File: src/rtl/stream_src_sel_mon.sv
// stream_src_sel_mon
// N-way stream source selector with a registered output stage, a
// drain-before-switch FSM and built-in handshake monitors.
// A source change waits until the output register is empty or fires. This
// means no beat is lost, duplicated or mixed between sources.
// Parameter constraints: NUM_SRC >= 2, INIT_SEL < NUM_SRC.

module stream_src_sel_mon #(
    parameter int NUM_SRC     = 2,
    parameter int DATA_W      = 64,
    parameter int CNT_W       = 32,
    parameter int INIT_SEL    = 0,
    parameter int STALL_LIMIT = 1024,
    localparam int SEL_W      = (NUM_SRC > 1) ? $clog2(NUM_SRC) : 1
) (
    input  logic                      ap_clk,
    input  logic                      ap_rst_n,

    input  logic [SEL_W-1:0]          sel_req,
    input  logic                      sel_req_vld,

    input  logic [NUM_SRC*DATA_W-1:0] s_tdata,
    input  logic [NUM_SRC-1:0]        s_tvalid,
    output logic [NUM_SRC-1:0]        s_tready,

    output logic [DATA_W-1:0]         m_tdata,
    output logic                      m_tvalid,
    input  logic                      m_tready,

    output logic [SEL_W-1:0]          cur_sel,
    output logic                      switching,
    output logic                      sel_err,
    output logic [CNT_W-1:0]          xfer_cnt,
    output logic [CNT_W-1:0]          stall_cnt,
    output logic                      stall_flag,
    input  logic                      cnt_clr
);

    typedef enum logic [0:0] {
        ST_RUN   = 1'b0,
        ST_DRAIN = 1'b1
    } state_t;

    localparam logic [SEL_W:0]    NUM_SRC_V  = (SEL_W + 1)'(NUM_SRC);
    localparam logic [SEL_W-1:0]  INIT_SEL_V = SEL_W'(INIT_SEL);
    localparam logic [CNT_W-1:0]  CNT_MAX    = '1;
    localparam logic [CNT_W-1:0]  STALL_LAST = CNT_W'(STALL_LIMIT - 1);

    state_t              state;
    logic [SEL_W-1:0]    pend_sel;
    logic [SEL_W-1:0]    next_pend;
    logic [DATA_W-1:0]   cur_data;
    logic                out_free;
    logic                load;
    logic                fire;
    logic                stall;
    logic                req_in_range;
    logic                req_ok;
    logic                req_bad;

    // Output-register handshake terms.
    assign out_free = ~m_tvalid | m_tready;
    assign fire     = m_tvalid & m_tready;
    assign stall    = m_tvalid & ~m_tready;

    // Request classification. The index is widened by one bit, so an
    // out-of-range value is caught even when NUM_SRC is a power of two.
    assign req_in_range = ({1'b0, sel_req} < NUM_SRC_V);
    assign req_ok       = sel_req_vld & req_in_range;
    assign req_bad      = sel_req_vld & ~req_in_range;

    // Latest in-range request wins, including one that arrives in the exit cycle.
    assign next_pend = req_ok ? sel_req : pend_sel;

    assign switching = (state == ST_DRAIN);

    // Data mux for the currently selected source.
    // NOTE: every variable written here gets a default first, so no path
    // leaves it unassigned and no latch is inferred.
    always_comb begin
        cur_data = '0;
        for (int i = 0; i < NUM_SRC; i++) begin
            if (cur_sel == SEL_W'(i)) begin
                cur_data = s_tdata[i*DATA_W +: DATA_W];
            end
        end
    end

    // Ready goes only to the active source in RUN, and only while the output register can take a beat.
    // It is also held low while reset is asserted, so no source sees a handshake during reset.
    always_comb begin
        s_tready = '0;
        for (int i = 0; i < NUM_SRC; i++) begin
            s_tready[i] = ap_rst_n && (state == ST_RUN) && out_free
                          && (cur_sel == SEL_W'(i));
        end
    end

    // At most one ready bit is set, so this reduces to a single-source handshake.
    assign load = |(s_tready & s_tvalid);

    // Registered output stage: one-cycle latency, one beat per cycle.
    // NOTE: sequential state uses non-blocking assignments, so every flop
    // samples pre-edge values no matter how the blocks are ordered.
    always_ff @(posedge ap_clk or negedge ap_rst_n) begin
        if (!ap_rst_n) begin
            m_tvalid <= 1'b0;
            m_tdata  <= '0;
        end else if (load) begin
            m_tvalid <= 1'b1;
            m_tdata  <= cur_data;
        end else if (out_free) begin
            m_tvalid <= 1'b0;
        end
    end

    // Selection FSM: RUN accepts requests; DRAIN waits until the held beat leaves.
    always_ff @(posedge ap_clk or negedge ap_rst_n) begin
        if (!ap_rst_n) begin
            state    <= ST_RUN;
            cur_sel  <= INIT_SEL_V;
            pend_sel <= INIT_SEL_V;
        end else begin
            case (state)
                ST_RUN: begin
                    if (req_ok && (sel_req != cur_sel)) begin
                        pend_sel <= sel_req;
                        state    <= ST_DRAIN;
                    end
                end
                ST_DRAIN: begin
                    pend_sel <= next_pend;
                    if (!m_tvalid || m_tready) begin
                        cur_sel <= next_pend;
                        state   <= ST_RUN;
                    end
                end
                default: begin
                    state <= ST_RUN;
                end
            endcase
        end
    end

    // Sticky out-of-range request flag; a clear overrides a coincident set.
    always_ff @(posedge ap_clk or negedge ap_rst_n) begin
        if (!ap_rst_n) begin
            sel_err <= 1'b0;
        end else if (cnt_clr) begin
            sel_err <= 1'b0;
        end else if (req_bad) begin
            sel_err <= 1'b1;
        end
    end

    // Saturating count of beats leaving the output register.
    always_ff @(posedge ap_clk or negedge ap_rst_n) begin
        if (!ap_rst_n) begin
            xfer_cnt <= '0;
        end else if (cnt_clr) begin
            xfer_cnt <= '0;
        end else if (fire && (xfer_cnt != CNT_MAX)) begin
            xfer_cnt <= xfer_cnt + 1'b1;
        end
    end

    // Length of the current backpressure run; it restarts at zero on any non-stall cycle.
    always_ff @(posedge ap_clk or negedge ap_rst_n) begin
        if (!ap_rst_n) begin
            stall_cnt <= '0;
        end else if (cnt_clr || !stall) begin
            stall_cnt <= '0;
        end else if (stall_cnt != CNT_MAX) begin
            stall_cnt <= stall_cnt + 1'b1;
        end
    end

    // Sticky flag: set on the cycle the stall run reaches STALL_LIMIT.
    always_ff @(posedge ap_clk or negedge ap_rst_n) begin
        if (!ap_rst_n) begin
            stall_flag <= 1'b0;
        end else if (cnt_clr) begin
            stall_flag <= 1'b0;
        end else if (stall && (stall_cnt == STALL_LAST)) begin
            stall_flag <= 1'b1;
        end
    end

endmodule

File: config.mk
export PLATFORM = ihp-sg13g2
export DESIGN_NAME = stream_src_sel_mon
export DESIGN_NICKNAME = d
export VERILOG_FILES = /design/src/rtl/stream_src_sel_mon.sv
export SDC_FILE = /design/constraint.sdc
export NUM_CORES = 1
export LEC_CHECK = 0
export ABC_AREA = 1
export BUFFER_PORTS_ARGS = -buffer_cell sg13g2_buf_2
export CORE_MARGIN = 30
export CORE_UTILIZATION = 46
export DETAILED_ROUTE_END_ITERATION = 10
export PLACE_DENSITY = 0.78
export SLEW_MARGIN = 20
export SYNTH_ARGS = -nofsm -noshare
export SYNTH_HDL_FRONTEND = slang
export SYNTH_SLANG_ARGS = --single-unit
File: constraint.sdc
create_clock -name ap_clk -period 2.65 [get_ports ap_clk]
set_input_delay 0.265 -clock ap_clk [delete_from_list [all_inputs] [get_ports ap_clk]]
set_output_delay 0.265 -clock ap_clk [all_outputs]
set_load 0.01 [all_outputs]
After elaboration in Yosys (flattened, before gate mapping)
Cells that the tools add are included.
{"block": "word_totals", "elab_cells": 57, "ff_bits": 134, "inputBits": 136}
{"block": "classes", "mux": 16, "eq_ne": 5, "n_bitwise": 8, "add_sub_neg": 2, "n_reduce_logical": 17}
{"operator": "two-way mux 32 bit", "count": 4}
{"operator": "adder 32 x 1 -> 32 bit (second input constant)", "count": 2}
{"operator": "two-way mux 64 bit", "count": 1}
{"operator": "!= test 32 bit (second input constant)", "count": 2}
{"operator": "== test 32 x 10 -> 1 bit (second input constant)", "count": 1}
{"operator": "two-way mux 1 bit", "count": 9}
{"operator": "nonzero test 2 bit", "count": 4}
{"operator": "logical AND 1 bit", "count": 7}
{"operator": "inverter 1 bit", "count": 4}
{"operator": "one-hot mux 1 bit (2 select lines)", "count": 2}
{"operator": "bitwise AND 1 bit", "count": 2}
{"operator": "bitwise AND 2 bit", "count": 1}
{"operator": "zero test 1 bit", "count": 2}
{"operator": "logical OR 1 bit", "count": 2}
{"operator": "!= test 2 x 1 -> 1 bit (second input constant)", "count": 1}
{"operator": "AND reduction 2 bit", "count": 1}
{"operator": "OR reduction 2 bit", "count": 1}
{"operator": "!= test 1 bit", "count": 1}
{"operator": "OR 1 bit", "count": 1}

Depth between registers and ports, before layout
Gate-level depths: netlist (run 1).
{"block": "depth", "depth_word": 7, "ltp_mapped": 24, "ltp_nobuf": 24}

Least setup slack after synthesis (run 1)
No wires, ideal clock.
{"block": "synth_timing", "path_type": "reg-to-reg", "start": "reg stall_cnt[0]", "end": "reg stall_cnt[31]", "t_required_ns": 2.528, "arrival_ns": 2.591, "path_stages_with_launch": 25, "path_slack_ns": -0.063, "path_cell_list": "dfrbpq_1 > nand3_1 > nor2_1 > nand2_2 > nor2_2 > nand2_2 > nor2_2 > inv_1 > nor2_1 > nand2_2 > nor2_2 > nand2_2 > nor2_2 > nand4_1 > nor2_2 > nand4_1 > nand3b_1 > nor2_2 > nand3_1 > nand3b_1 > nor2_2 > nand2_1 > nor2_2 > nor2_1 > nor2_1"}
{"block": "synth_between", "elab_chain_len": 3}
{"item": "start, declared", "line_no": "34", "text": "output logic [CNT_W-1:0] stall_cnt,"}
{"item": "start signal, assigned", "line_no": "174", "text": "stall_cnt <= stall_cnt + 1'b1;"}
{"item": "adder 32 x 1 -> 32 bit", "line_no": "174"}
{"item": "two-way mux 32 bit", "line_no": "173", "text": "end else if (stall_cnt != CNT_MAX) begin"}
{"item": "two-way mux 32 bit", "line_no": "171", "text": "end else if (cnt_clr || !stall) begin"}
Parallel ways exist; a longest one is shown, timed or not. The select of a mux whose other input is x is not followed.
A chain may end at the register's enable or synchronous reset.

Worst setup path in the final report (run 1)
{"block": "layout_timing", "start": "reg stall_cnt[0]", "end": "reg stall_cnt[1]"}
Same word-level chain as after synthesis.

==> results.sh, run 1 <==
export IMPL_use_metal2_pct=23.4
export IMPL_sw_frac_of_total_pct=24.5
export IMPL_antenna_found_initial=0
export IMPL_wl_metal4_um=1240
export IMPL_dieArea_sq_um=50200
export IMPL_rows=43
export IMPL_p_clk_share_pct=32.5
export IMPL_cp_required_ns=2.88
export IMPL_drt_first_pass_iters=5
export IMPL_n_tap_cell=0
export IMPL_wl_per_cell_um=27.6
export IMPL_syn_to_final_growth_pct=40.8
export IMPL_finalSetupViolations=0
export IMPL_slew_headroom_pct=85.6
export IMPL_p_sw_uw=1890
export IMPL_clock_sinks=133
export IMPL_numCtsBuffers=49
export IMPL_peakVddDrop_v=0.00697
export IMPL_drv_fanout=1
export IMPL_yosys_area_top_type="dfrbpq_1"
export IMPL_seq_area_frac_synth_pct=52.7
export IMPL_yosysTopAreaCellShare_pct=52.7
export IMPL_fmax_mhz=383
export IMPL_syn_area_per_cell_sq_um=14.9
export IMPL_layout_commonest_cell="buf_2"
export IMPL_dpl_cell_count=1154
export IMPL_overflow=0
export IMPL_grt_pass1_vias=6706
export IMPL_grt_pass1_wl_um=48900
export IMPL_netlist_area_sq_um=12400
export IMPL_power_frac_comb_pct=21.8
export IMPL_gp_congestion=0.579
export IMPL_nets=1388
export IMPL_drv_slew=0
export IMPL_htree_num_levels=5
export IMPL_die_w_um=224
export IMPL_cts_tree="built"
export IMPL_synth_compound_area_share_pct=12.3
export IMPL_finalClockSkew_ns=0.00623
export IMPL_p_seq_share_pct=45.7
export IMPL_synth_xor_area_share_pct=0.938
export IMPL_cts_root_buf="buf_8"
export IMPL_metal3_length_um=13200
export IMPL_synth_cells=828
export IMPL_synth_comb_area_leader="simple AND/OR/NAND/NOR gates"
export IMPL_fp_dieH_um=224
export IMPL_hold_viol_final=0
export IMPL_crit_path_start_kind="flop"
export IMPL_p_leak_uw=0.707
export IMPL_nFillCells=1332
export IMPL_io_pins=271
export IMPL_layout_setup_ws_ns=0.0358
export IMPL_final_cell_mix="buf_2 (279), buf_1 (135), dfrbpq_1 (126)"
export IMPL_initial_utilization_pct=46.5
export IMPL_grt_util_metal3_pct=12.2
export IMPL_end_kind="flop"
export IMPL_finalCritPeriodShare_pct=98.7
export IMPL_fin_util_pct=65.5
export IMPL_rsz0062_at_grt="yes"
export IMPL_place_hpwl_um=27600
export IMPL_detail_route_antenna_nets=0
export IMPL_stdcell_count=1256
export IMPL_yosys_warnings=1
export IMPL_hp_class="primary input to flop"
export IMPL_diodes=0
export IMPL_clk_pin_slew_ns=0.02
export IMPL_drive_above_1_share_pct=33.8
export IMPL_status="finished, violations left"
export IMPL_path_class="flop to flop"
export IMPL_critPathArrivalTime_ns=2.84
export IMPL_min_period_ns=2.61
export IMPL_violations="fanout limit"
export IMPL_metal2_length_um=20200
export IMPL_drc=0
export IMPL_worstSkewPairLatency_ns=0.37
export IMPL_cap_violations=0
export IMPL_p_total_uw=7730
export IMPL_gr_usage_metal4_pct=0
export IMPL_routed_wl_um=34600
export IMPL_synth_area_leaders="dfrbpq_1 (53%), nor2_1 (6.2%), nand2_1 (6.0%), a21oi_1 (5.9%), o21ai_1 (5.7%)"
export IMPL_grt_start_max_net_pins=17
export IMPL_ys_types=28
export IMPL_internal_power_uw=5840
export IMPL_cts_path_max_buffers=3
export IMPL_crit_fanout=7
export IMPL_syn_nets=964
export IMPL_hold_buffers=0
export IMPL_track_usage_pct=8.58
export IMPL_synthMuxAreaShare_pct=0
export IMPL_core_area_sq_um=26600
export IMPL_port_buffer_count=269
export IMPL_avgViaCountPerCell=5.67
export IMPL_vias=7125
export IMPL_synthSimpleGateAreaFrac_pct=28.0
export IMPL_synth_seq_cells=133
export IMPL_power_density_nw_per_um2=444
export IMPL_drt_iter0_markers=374
export IMPL_grt_busiest_layer="Metal2"
export IMPL_worstMarginPinSlew_ns=0.361
export IMPL_post_place_ws_ns=-0.0828
[cells in the mapped netlist]
| cell | count |
|---|---|
| inv_2 | 1 |
| a221oi_1 | 1 |
| tielo | 1 |
| nor3_2 | 6 |
| xor2_1 | 1 |
| nor3_1 | 31 |
| nand2_1 | 102 |
| and2_1 | 3 |
| nand3_1 | 47 |
| dlygate4sd2_1 | 1 |
| buf_1 | 37 |
| xnor2_1 | 7 |
| buf_8 | 2 |
| inv_1 | 62 |
| o21ai_1 | 78 |
| nor4_1 | 5 |
| a21o_1 | 5 |
| a21oi_1 | 81 |
| buf_2 | 5 |
| nand3b_1 | 3 |
| nor2_2 | 8 |
| nand2b_1 | 76 |
| nand2_2 | 7 |
| buf_4 | 2 |
| nand4_1 | 13 |
| dfrbpq_1 | 133 |
| nor2_1 | 106 |
| nor2b_1 | 4 |
[area by class of cell]
| class | count | area [sq um] | area share [%] |
|---|---|---|---|
| sequential | 133 | 6530 | 37.5 |
| multi-input combinational | 584 | 5320 | 30.5 |
| timing repair buffer | 420 | 3670 | 21.1 |
| clock buffer | 50 | 1510 | 8.68 |
| inverter | 63 | 356 | 2.04 |
| clock inverter | 5 | 27.2 | 0.156 |
| tie | 1 | 7.26 | 0.0417 |
[routing by layer]
| metal | up-vias | share of wire [%] |
|---|---|---|
| Metal5 | - | 0 |
| Metal4 | 0 | 3.6 |
| Metal3 | 194 | 38 |
| Metal2 | 3243 | 58 |
| Metal1 | 3688 | - |
[power groups by stage]
stage,sequential (uW),clock [uW],combinational (uW)
after floorplan,3630,0,731
after global placement,3540,0,1610
after detailed placement,3550,0,1640
after CTS,3540,2540,1650
after global routing,3570,2630,1870
final,3530,2510,1680
[logic make-up (layout without fill, tap and decap cells)]
| group | count (synthesis) | count (layout) |
|---|---|---|
| flip-flops | 133 | 133 |
| other | 1 | 1 |
| buffers and inverters | 110 | 538 |
| AND/OR/NAND/NOR | 411 | 411 |
| AO/OA/AOI/OAI | 165 | 165 |
| XOR/XNOR | 8 | 8 |
[worst max-delay path, stage by stage, from the launching register on]
cell	delay (ns)
dfrbpq_2	0.19
nand3_1	0.12
nor2_2	0.09
nand2_2	0.08
nor2_2	0.10
nand2_2	0.08
nor2_2	0.08
inv_2	0.04
nor2_2	0.07
nand2_2	0.07
nor2_2	0.08
nand2_2	0.07
nor2_2	0.06
nand4_1	0.14
nor2_2	0.08
nand4_1	0.11
nand3b_1	0.17
nor2_2	0.11
nand3_1	0.13
nand3b_1	0.16
nand3b_1	0.14
buf_2	0.13
buf_8	0.10
o21ai_1	0.04
[flip-flops by register name (all words and copies together) (netlist names)]
name and cells:
xfer_cnt 32, pend_sel 1, m_tdata 64, m_tvalid 1
cur_sel 1, stall_flag 1, switching 1, stall_cnt 32
[per-stage QoR]
stage	hold slack (ns)	TNS, ns	cell area, sq um
finish	0.0802	0	17400
floorplan	0.267	-0.103	12400
global route	0.0639	-7.74	17400
detailed placement	0.286	-1.48	15200
CTS	0.0639	0	16800
global placement	0.278	0	15200
[path summary, 6_finish.rpt]
kind	end	slack, ns	depth (start not counted)	from
max	stall_cnt[1]$_DFFE_PN0P_	0.04	23	stall_cnt[0]$_DFFE_PN0P_
min	stall_flag$_DFFE_PN0P_	0.08	2	cnt_clr
max reg2reg	stall_cnt[1]$_DFFE_PN0P_	0.04	23	stall_cnt[0]$_DFFE_PN0P_
min reg2reg	pend_sel$_DFFE_PN0P_	0.29	2	pend_sel$_DFFE_PN0P_
max in group asynchronous	xfer_cnt[1]$_DFFE_PN0P_	1.32	6	ap_rst_n
min in group asynchronous	m_tdata[55]$_DFFE_PN0P_	0.32	2	ap_rst_n
[timing repair]
action / 4_1_cts / 5_1_grt
setup endpoints to repair: 50 / 63
setup buffers: 6 / 42
resized for setup: 1 / 83
pin swaps: 0 / 10
Power figures use the tool's default switching activity.
==> run 2, diff against run 1 <==
- ABC_AREA: 1 -> not set
==> results.sh, run 2 <==
export IMPL_sw_frac_of_total_pct=23.7
export IMPL_netlist_area_sq_um=12600
export IMPL_internal_power_uw=5720
export IMPL_syn_to_final_growth_pct=32.5
export IMPL_synth_cells=767
export IMPL_cts_root_buf="buf_8"
export IMPL_syn_nets=903
export IMPL_max_stage_delay_ns=0.28
export IMPL_min_from="sel_req"
export IMPL_drc=0
export IMPL_wl_per_cell_um=30.2
export IMPL_critPathBufInv=2
export IMPL_hold_buffers=0
export IMPL_postCtsSetupBuffers=0
export IMPL_ys_types=36
export IMPL_yosysTopAreaCellShare_pct=51.8
export IMPL_detail_route_antenna_nets=0
export IMPL_worstSkewPairLatency_ns=0.37
export IMPL_power_frac_comb_pct=19.5
export IMPL_hold_viol_final=0
export IMPL_seq_area_frac_synth_pct=51.8
export IMPL_worstMarginPinSlew_ns=0.419
export IMPL_p_clk_share_pct=33.7
export IMPL_cts_resized=0
export IMPL_yosys_area_top_type="dfrbpq_1"
export IMPL_cts_tree="built"
export IMPL_diodes=0
export IMPL_io_pins=271
export IMPL_avgViaCountPerCell=5.97
export IMPL_end_kind="flop"
export IMPL_rsz0062_at_grt="no"
export IMPL_yosysMostFrequentCell="dfrbpq_1"
export IMPL_vias=6659
export IMPL_cp_depth=7
export IMPL_finalClockSkew_ns=0.00508
export IMPL_cpMaxStageDelayCell="nor4_2"
export IMPL_finalCritPeriodShare_pct=66.1
export IMPL_r2r_end="xfer_cnt[11]$_DFFE_PN0P_"
export IMPL_layout_commonest_cell="buf_2"
export IMPL_port_buffer_count=269
export IMPL_drv_slew=0
export IMPL_place_hpwl_um=27700
export IMPL_overflow=0
export IMPL_synth_seq_cells=133
export IMPL_drv_fanout=1
export IMPL_fp_dieH_um=225
export IMPL_yosys_warnings=1
export IMPL_p_leak_uw=0.750
export IMPL_drt_iter0_markers=405
export IMPL_cap_violations=0
export IMPL_nFillCells=1387
export IMPL_rows=43
export IMPL_antenna_found_initial=0
export IMPL_nets=1249
export IMPL_grt_pass1_vias=6726
export IMPL_reg2reg_slack_ns=0.90
export IMPL_clk_pin_slew_ns=0.03
export IMPL_drt_first_pass_iters=5
export IMPL_final_cell_mix="buf_2 (270), dfrbpq_1 (133), a21oi_1 (102)"
export IMPL_fin_util_pct=62.3
export IMPL_grt_start_max_net_pins=17
export IMPL_dieArea_sq_um=50800
export IMPL_p_sw_uw=1780
export IMPL_drive_above_1_share_pct=30.2
export IMPL_critPathArrivalTime_ns=1.99
export IMPL_crit_path_start_kind="flop"
export IMPL_gp_congestion=0.581
export IMPL_cts_path_max_buffers=3
export IMPL_routed_wl_um=33800
export IMPL_cp_required_ns=2.89
export IMPL_syn_area_per_cell_sq_um=16.4
export IMPL_ys_top_cells_by_count="dfrbpq_1 (133), a21oi_1 (102), nand2_1 (88)"
export IMPL_initial_utilization_pct=47.0
export IMPL_regMostFlops="m_tdata"
export IMPL_path_delay_family="simple AND/OR/NAND/NOR gates"
export IMPL_die_w_um=225
export IMPL_violations="fanout limit"
export IMPL_clock_sinks=133
export IMPL_grt_pass1_wl_um=50100
export IMPL_synth_area_leaders="dfrbpq_1 (52%), a21oi_1 (7.4%), nor2b_1 (5.8%), o21ai_1 (5.5%), nand2_1 (5.1%)"
export IMPL_largest_reg_flops=64
export IMPL_fmax_mhz=571
export IMPL_fin_setup_tns_ns=0
export IMPL_hp_class="primary input to flop"
export IMPL_crit_path_start="xfer_cnt[7]$_DFFE_PN0P_"
export IMPL_cp_cell_sequence="nand4_1 > or3_2 > nor4_2 > buf_1 > buf_1 > nor3_1 > mux2_1"
export IMPL_peakVddDrop_v=0.00505
export IMPL_slew_headroom_pct=83.3
export IMPL_core_area_sq_um=26800
export IMPL_status="finished, violations left"
export IMPL_synth_flop_cell="dfrbpq_1"
export IMPL_reg_largest_list="m_tdata: 64 flops, stall_cnt: 32 flops, xfer_cnt: 32 flops"
export IMPL_timing_rr_start="xfer_cnt[7]$_DFFE_PN0P_"
export IMPL_track_usage_pct=8.69
export IMPL_p_seq_share_pct=46.8
export IMPL_path_common_cell="buf_1"
export IMPL_n_tap_cell=0
export IMPL_numCtsBuffers=49
export IMPL_finalSetupViolations=0
export IMPL_crit_fanout=7
export IMPL_path_class="flop to flop"
export IMPL_endpoint="xfer_cnt[11]$_DFFE_PN0P_"
export IMPL_power_density_nw_per_um2=450
export IMPL_htree_num_levels=5
export IMPL_r2r_cells=7
export IMPL_min_period_ns=1.75
==> run 2: tightest hold or removal path, cell delays in order <==
cell	delay (ns)
buf_2	0.07
nand2_1	0.05
a22oi_1	0.05
==> run 2: through the flow <==
| stage | hold WS [ns] | cells | setup slack, ns | total power, uW | cell area, sq um |
|---|---|---|---|---|---|
| 5_1_grt | 0.0982 | 1116 | 0.773 | 7830 | 16700 |
| 4_1_cts | 0.0873 | 1116 | 0.911 | 7550 | 16700 |
| 3_3_place_gp | 0.271 | 1062 | 0.992 | 4960 | 15100 |
| 3_5_place_dp | 0.276 | 1062 | 0.935 | 5010 | 15100 |
| 2_1_floorplan | 0.287 | 767 | 1.27 | 4230 | 12600 |
| 6_report | 0.105 | 1116 | 0.900 | 7500 | 16700 |
==> run 2: final cells by class <==
| type | count | area (sq um) | share of cell area, % |
|---|---|---|---|
| clock inverter | 5 | 27.2 | 0.163 |
| tie | 1 | 7.26 | 0.0435 |
| multi-input combinational | 559 | 5480 | 32.9 |
| sequential | 133 | 6520 | 39.1 |
| timing repair buffer | 352 | 3040 | 18.3 |
| clock buffer | 49 | 1500 | 9.02 |
| inverter | 17 | 92.5 | 0.555 |
==> run 2: how the worst min path moves through the flow <==
stage | cells after the start | to | slack [ns]
3_5_place_dp | 2 | m_tdata[45]$_DFFE_PN0P_ | 0.28
2_1_floorplan | 2 | m_tdata[0]$_DFFE_PN0P_ | 0.29
5_1_grt | 1 | m_tdata[27]$_DFFE_PN0P_ | 0.1
4_1_cts | 3 | pend_sel$_DFFE_PN0P_ | 0.09
6_report | 3 | pend_sel$_DFFE_PN0P_ | 0.11
3_3_place_gp | 2 | m_tdata[54]$_DFFE_PN0P_ | 0.27
==> run 2: power by group through the flow <==
stage                     combinational, uW  clock (uW)  sequential, uW
final                                  1460        2530            3510
after CTS                              1480        2550            3520
after global placement                 1440           0            3520
after detailed placement               1480           0            3540
after global routing                   1630        2640            3550
after floorplan                         636           0            3600
==> run 2: cells by family (layout without fill, tap and decap cells) <==
family,after synthesis,in the layout,share of synthesized area [%]
compound gates,190,190,14.1
flops,133,133,51.8
mux,22,22,3.17
simple gates,325,325,23.7
other cells,1,1,0.0577
buf+inv,74,423,4.57
xor+xnor,22,22,2.54
==> run 2: routing by layer <==
metal	up-vias	wire, um	global-route usage (%)
Metal4	0	1070	0.203
Metal2	3078	18800	23.2
Metal3	133	13900	12.6
Metal5	-	0	0
Metal1	3448	-	-
==> run 3, diff against run 2 <==
- ABC_AREA: not set -> 1
- clock period: 2.65 -> 1.5 ns (I/O delays scaled with it)
==> results.sh, run 3 (synthesis results as in run 1) <==
export IMPL_min_period_ns=3.13
export IMPL_drv_slew=0
export IMPL_wl_metal4_um=4920
export IMPL_final_cell_mix="buf_1 (390), buf_2 (295), dfrbpq_1 (126)"
export IMPL_finalCritPeriodShare_pct=209
export IMPL_min_from="s_tdata[66]"
export IMPL_reg_largest_list="m_tdata: 64 flops, stall_cnt: 32 flops, xfer_cnt: 32 flops"
export IMPL_nets=1698
export IMPL_rows=43
export IMPL_cp_required_ns=1.75
export IMPL_max_stage_delay_ns=0.20
export IMPL_drive_above_1_share_pct=30.4
export IMPL_grt_start_max_net_pins=17
export IMPL_slew_headroom_pct=90.3
export IMPL_final_area_sq_um=20300
export IMPL_status="finished, violations left"
export IMPL_metal2_length_um=23800
export IMPL_finalClockSkew_ns=0.00958
export IMPL_worstSkewPairLatency_ns=0.37
export IMPL_core_area_sq_um=26600
export IMPL_timing_rr_start="xfer_cnt[0]$_DFFE_PN0P_"
export IMPL_path_delay_family="simple AND/OR/NAND/NOR gates"
export IMPL_cpMaxStageDelayCell="dfrbpq_2"
export IMPL_crit_fanout=7
export IMPL_crit_path_start="xfer_cnt[0]$_DFFE_PN0P_"
export IMPL_worstMarginPinSlew_ns=0.244
export IMPL_critPathBufInv=7
export IMPL_stdcell_count=1567
export IMPL_avgViaCountPerCell=5.98
export IMPL_grt_pass1_vias=8583
export IMPL_wl_per_cell_um=29.6
export IMPL_hold_ws_ns=0.0233
export IMPL_peakVddDrop_v=0.0141
export IMPL_cts_path_max_buffers=3
export IMPL_layout_setup_ws_ns=-1.63
export IMPL_drv_fanout=1
export IMPL_path_class="flop to flop"
export IMPL_fmax_mhz=319
export IMPL_place_hpwl_um=28500
export IMPL_htree_num_levels=5
export IMPL_crit_path_start_kind="flop"
export IMPL_cts_tree="built"
export IMPL_antenna_found_initial=0
export IMPL_dieArea_sq_um=50200
export IMPL_hp_class="primary input to flop"
export IMPL_die_w_um=224
export IMPL_dpl_cell_count=1249
export IMPL_p_leak_uw=0.592
export IMPL_cap_violations=0
export IMPL_routed_wl_um=46400
export IMPL_grt_pass1_wl_um=64600
export IMPL_detail_route_antenna_nets=0
export IMPL_power_density_nw_per_um2=692
export IMPL_overflow=0
export IMPL_clk_pin_slew_ns=0.03
export IMPL_drc=0
export IMPL_fp_dieH_um=224
export IMPL_numCtsBuffers=49
export IMPL_violations="fanout limit, setup timing"
export IMPL_critPathArrivalTime_ns=3.38
export IMPL_clock_sinks=133
export IMPL_n_tap_cell=0
export IMPL_syn_to_final_growth_pct=64.2
export IMPL_io_pins=271
export IMPL_drt_iter0_markers=613
export IMPL_rsz0062_at_grt="yes"
export IMPL_metal3_length_um=17700
export IMPL_hold_viol_final=0
export IMPL_diodes=0
export IMPL_largest_reg_flops=64
export IMPL_track_usage_pct=11.3
export IMPL_regMostFlops="m_tdata"
export IMPL_cts_root_buf="buf_8"
export IMPL_vias=9365
export IMPL_end_kind="flop"
export IMPL_cp_cell_sequence="nand2_2 > nor3_2 > nand4_1 > buf_2 > nor3_2 > buf_1 > nand4_1 > buf_2 > nor3_2 > nand4_1 > buf_2 > nor3_2 > nand4_1 > buf_2 > nor3_2 > nand4_1 > nor3_2 > nand4_1 > nand2_2 > nand2_2 > buf_1 > buf_4 > nand2_1 > nand2_1"
export IMPL_gp_congestion=0.597
export IMPL_drt_first_pass_iters=5
export IMPL_port_buffer_count=269
export IMPL_layout_commonest_cell="buf_1"
export IMPL_finalSetupViolations=64
export IMPL_initial_utilization_pct=46.5
export IMPL_placedInstanceArea_sq_um=16000
run 3: cell types whose count changed in the layout (fill, tap and decap cells not counted), sizes merged, moves of 21 or more:
cell,before,now
a21oi,106,81
buf,401,757
dlygate4sd3,0,24
inv,22,68
mux2,22,0
nand2,88,109
nand2b,4,76
nand3,18,47
nor2,30,114
nor2b,81,4
run 3: report_power, final:
part	internal, uW	switching (uW)
Sequential	5950	297
Combinational	1370	1890
Clock	3180	1370
run 3: stage by stage:
step           worst slack (ns)  setup TNS [ns]  utilization [%]  total power (uW)
2_1_floorplan             -1.16          -70.96                -              7700
3_3_place_gp             -0.858          -50.98             60.2              9160
3_5_place_dp              -1.01          -58.93             60.2              9250
4_1_cts                   -1.01          -60.22             74.0             13900
5_1_grt                   -1.80         -101.99             76.4             14600
6_report                  -1.63          -91.26             76.4             14100
run 3: worst reg2reg max path: cells and delay by family, from the launching register on:
| kind | cells | stage delay (ns) |
|---|---|---|
| AND/OR/NAND/NOR | 17 | 2.04 |
| flip-flops | 1 | 0.20 |
| buffers and inverters | 7 | 0.78 |
run 3: metal layers:
metal	vias up	track usage (%)	part of all wire [%]
Metal1	4313	-	-
Metal5	-	0	0.15
Metal3	711	15.4	38
Metal4	13	1.33	11
Metal2	4328	30.3	51
run 3: cell type report:
cell class                      instances  area, sq um
Sequential cell                       133         6530
Timing Repair Buffer                  730         6460
Fill cell                            1049         6290
Multi-Input combinational cell        584         5420
Clock buffer                           51         1520
Inverter                               63          363
Clock inverter                          5         27.2
Tie cell                                1         7.26
run 3: worst paths after layout:
path,endpoint,cells after the start,slack (ns)
min in group asynchronous,xfer_cnt[21]$_DFFE_PN0P_,2,0.14
worst max-delay path,xfer_cnt[24]$_DFFE_PN0P_,24,-1.63
worst min-delay path,m_tdata[2]$_DFFE_PN0P_,3,0.02
worst min register to register,m_tdata[30]$_DFFE_PN0P_,2,0.30
max in group asynchronous,stall_cnt[11]$_DFFE_PN0P_,5,0.56
worst max register to register,xfer_cnt[24]$_DFFE_PN0P_,24,-1.63
run 3: timing repair:
item | in CTS | in global routing
pin swaps | 22 | 25
hold buffers | 21 | 3
hold endpoints to repair | 22 | 4
resized for setup | 52 | 65
setup buffers | 210 | 78
gates cloned | 0 | 0
setup endpoints to repair | 64 | 106
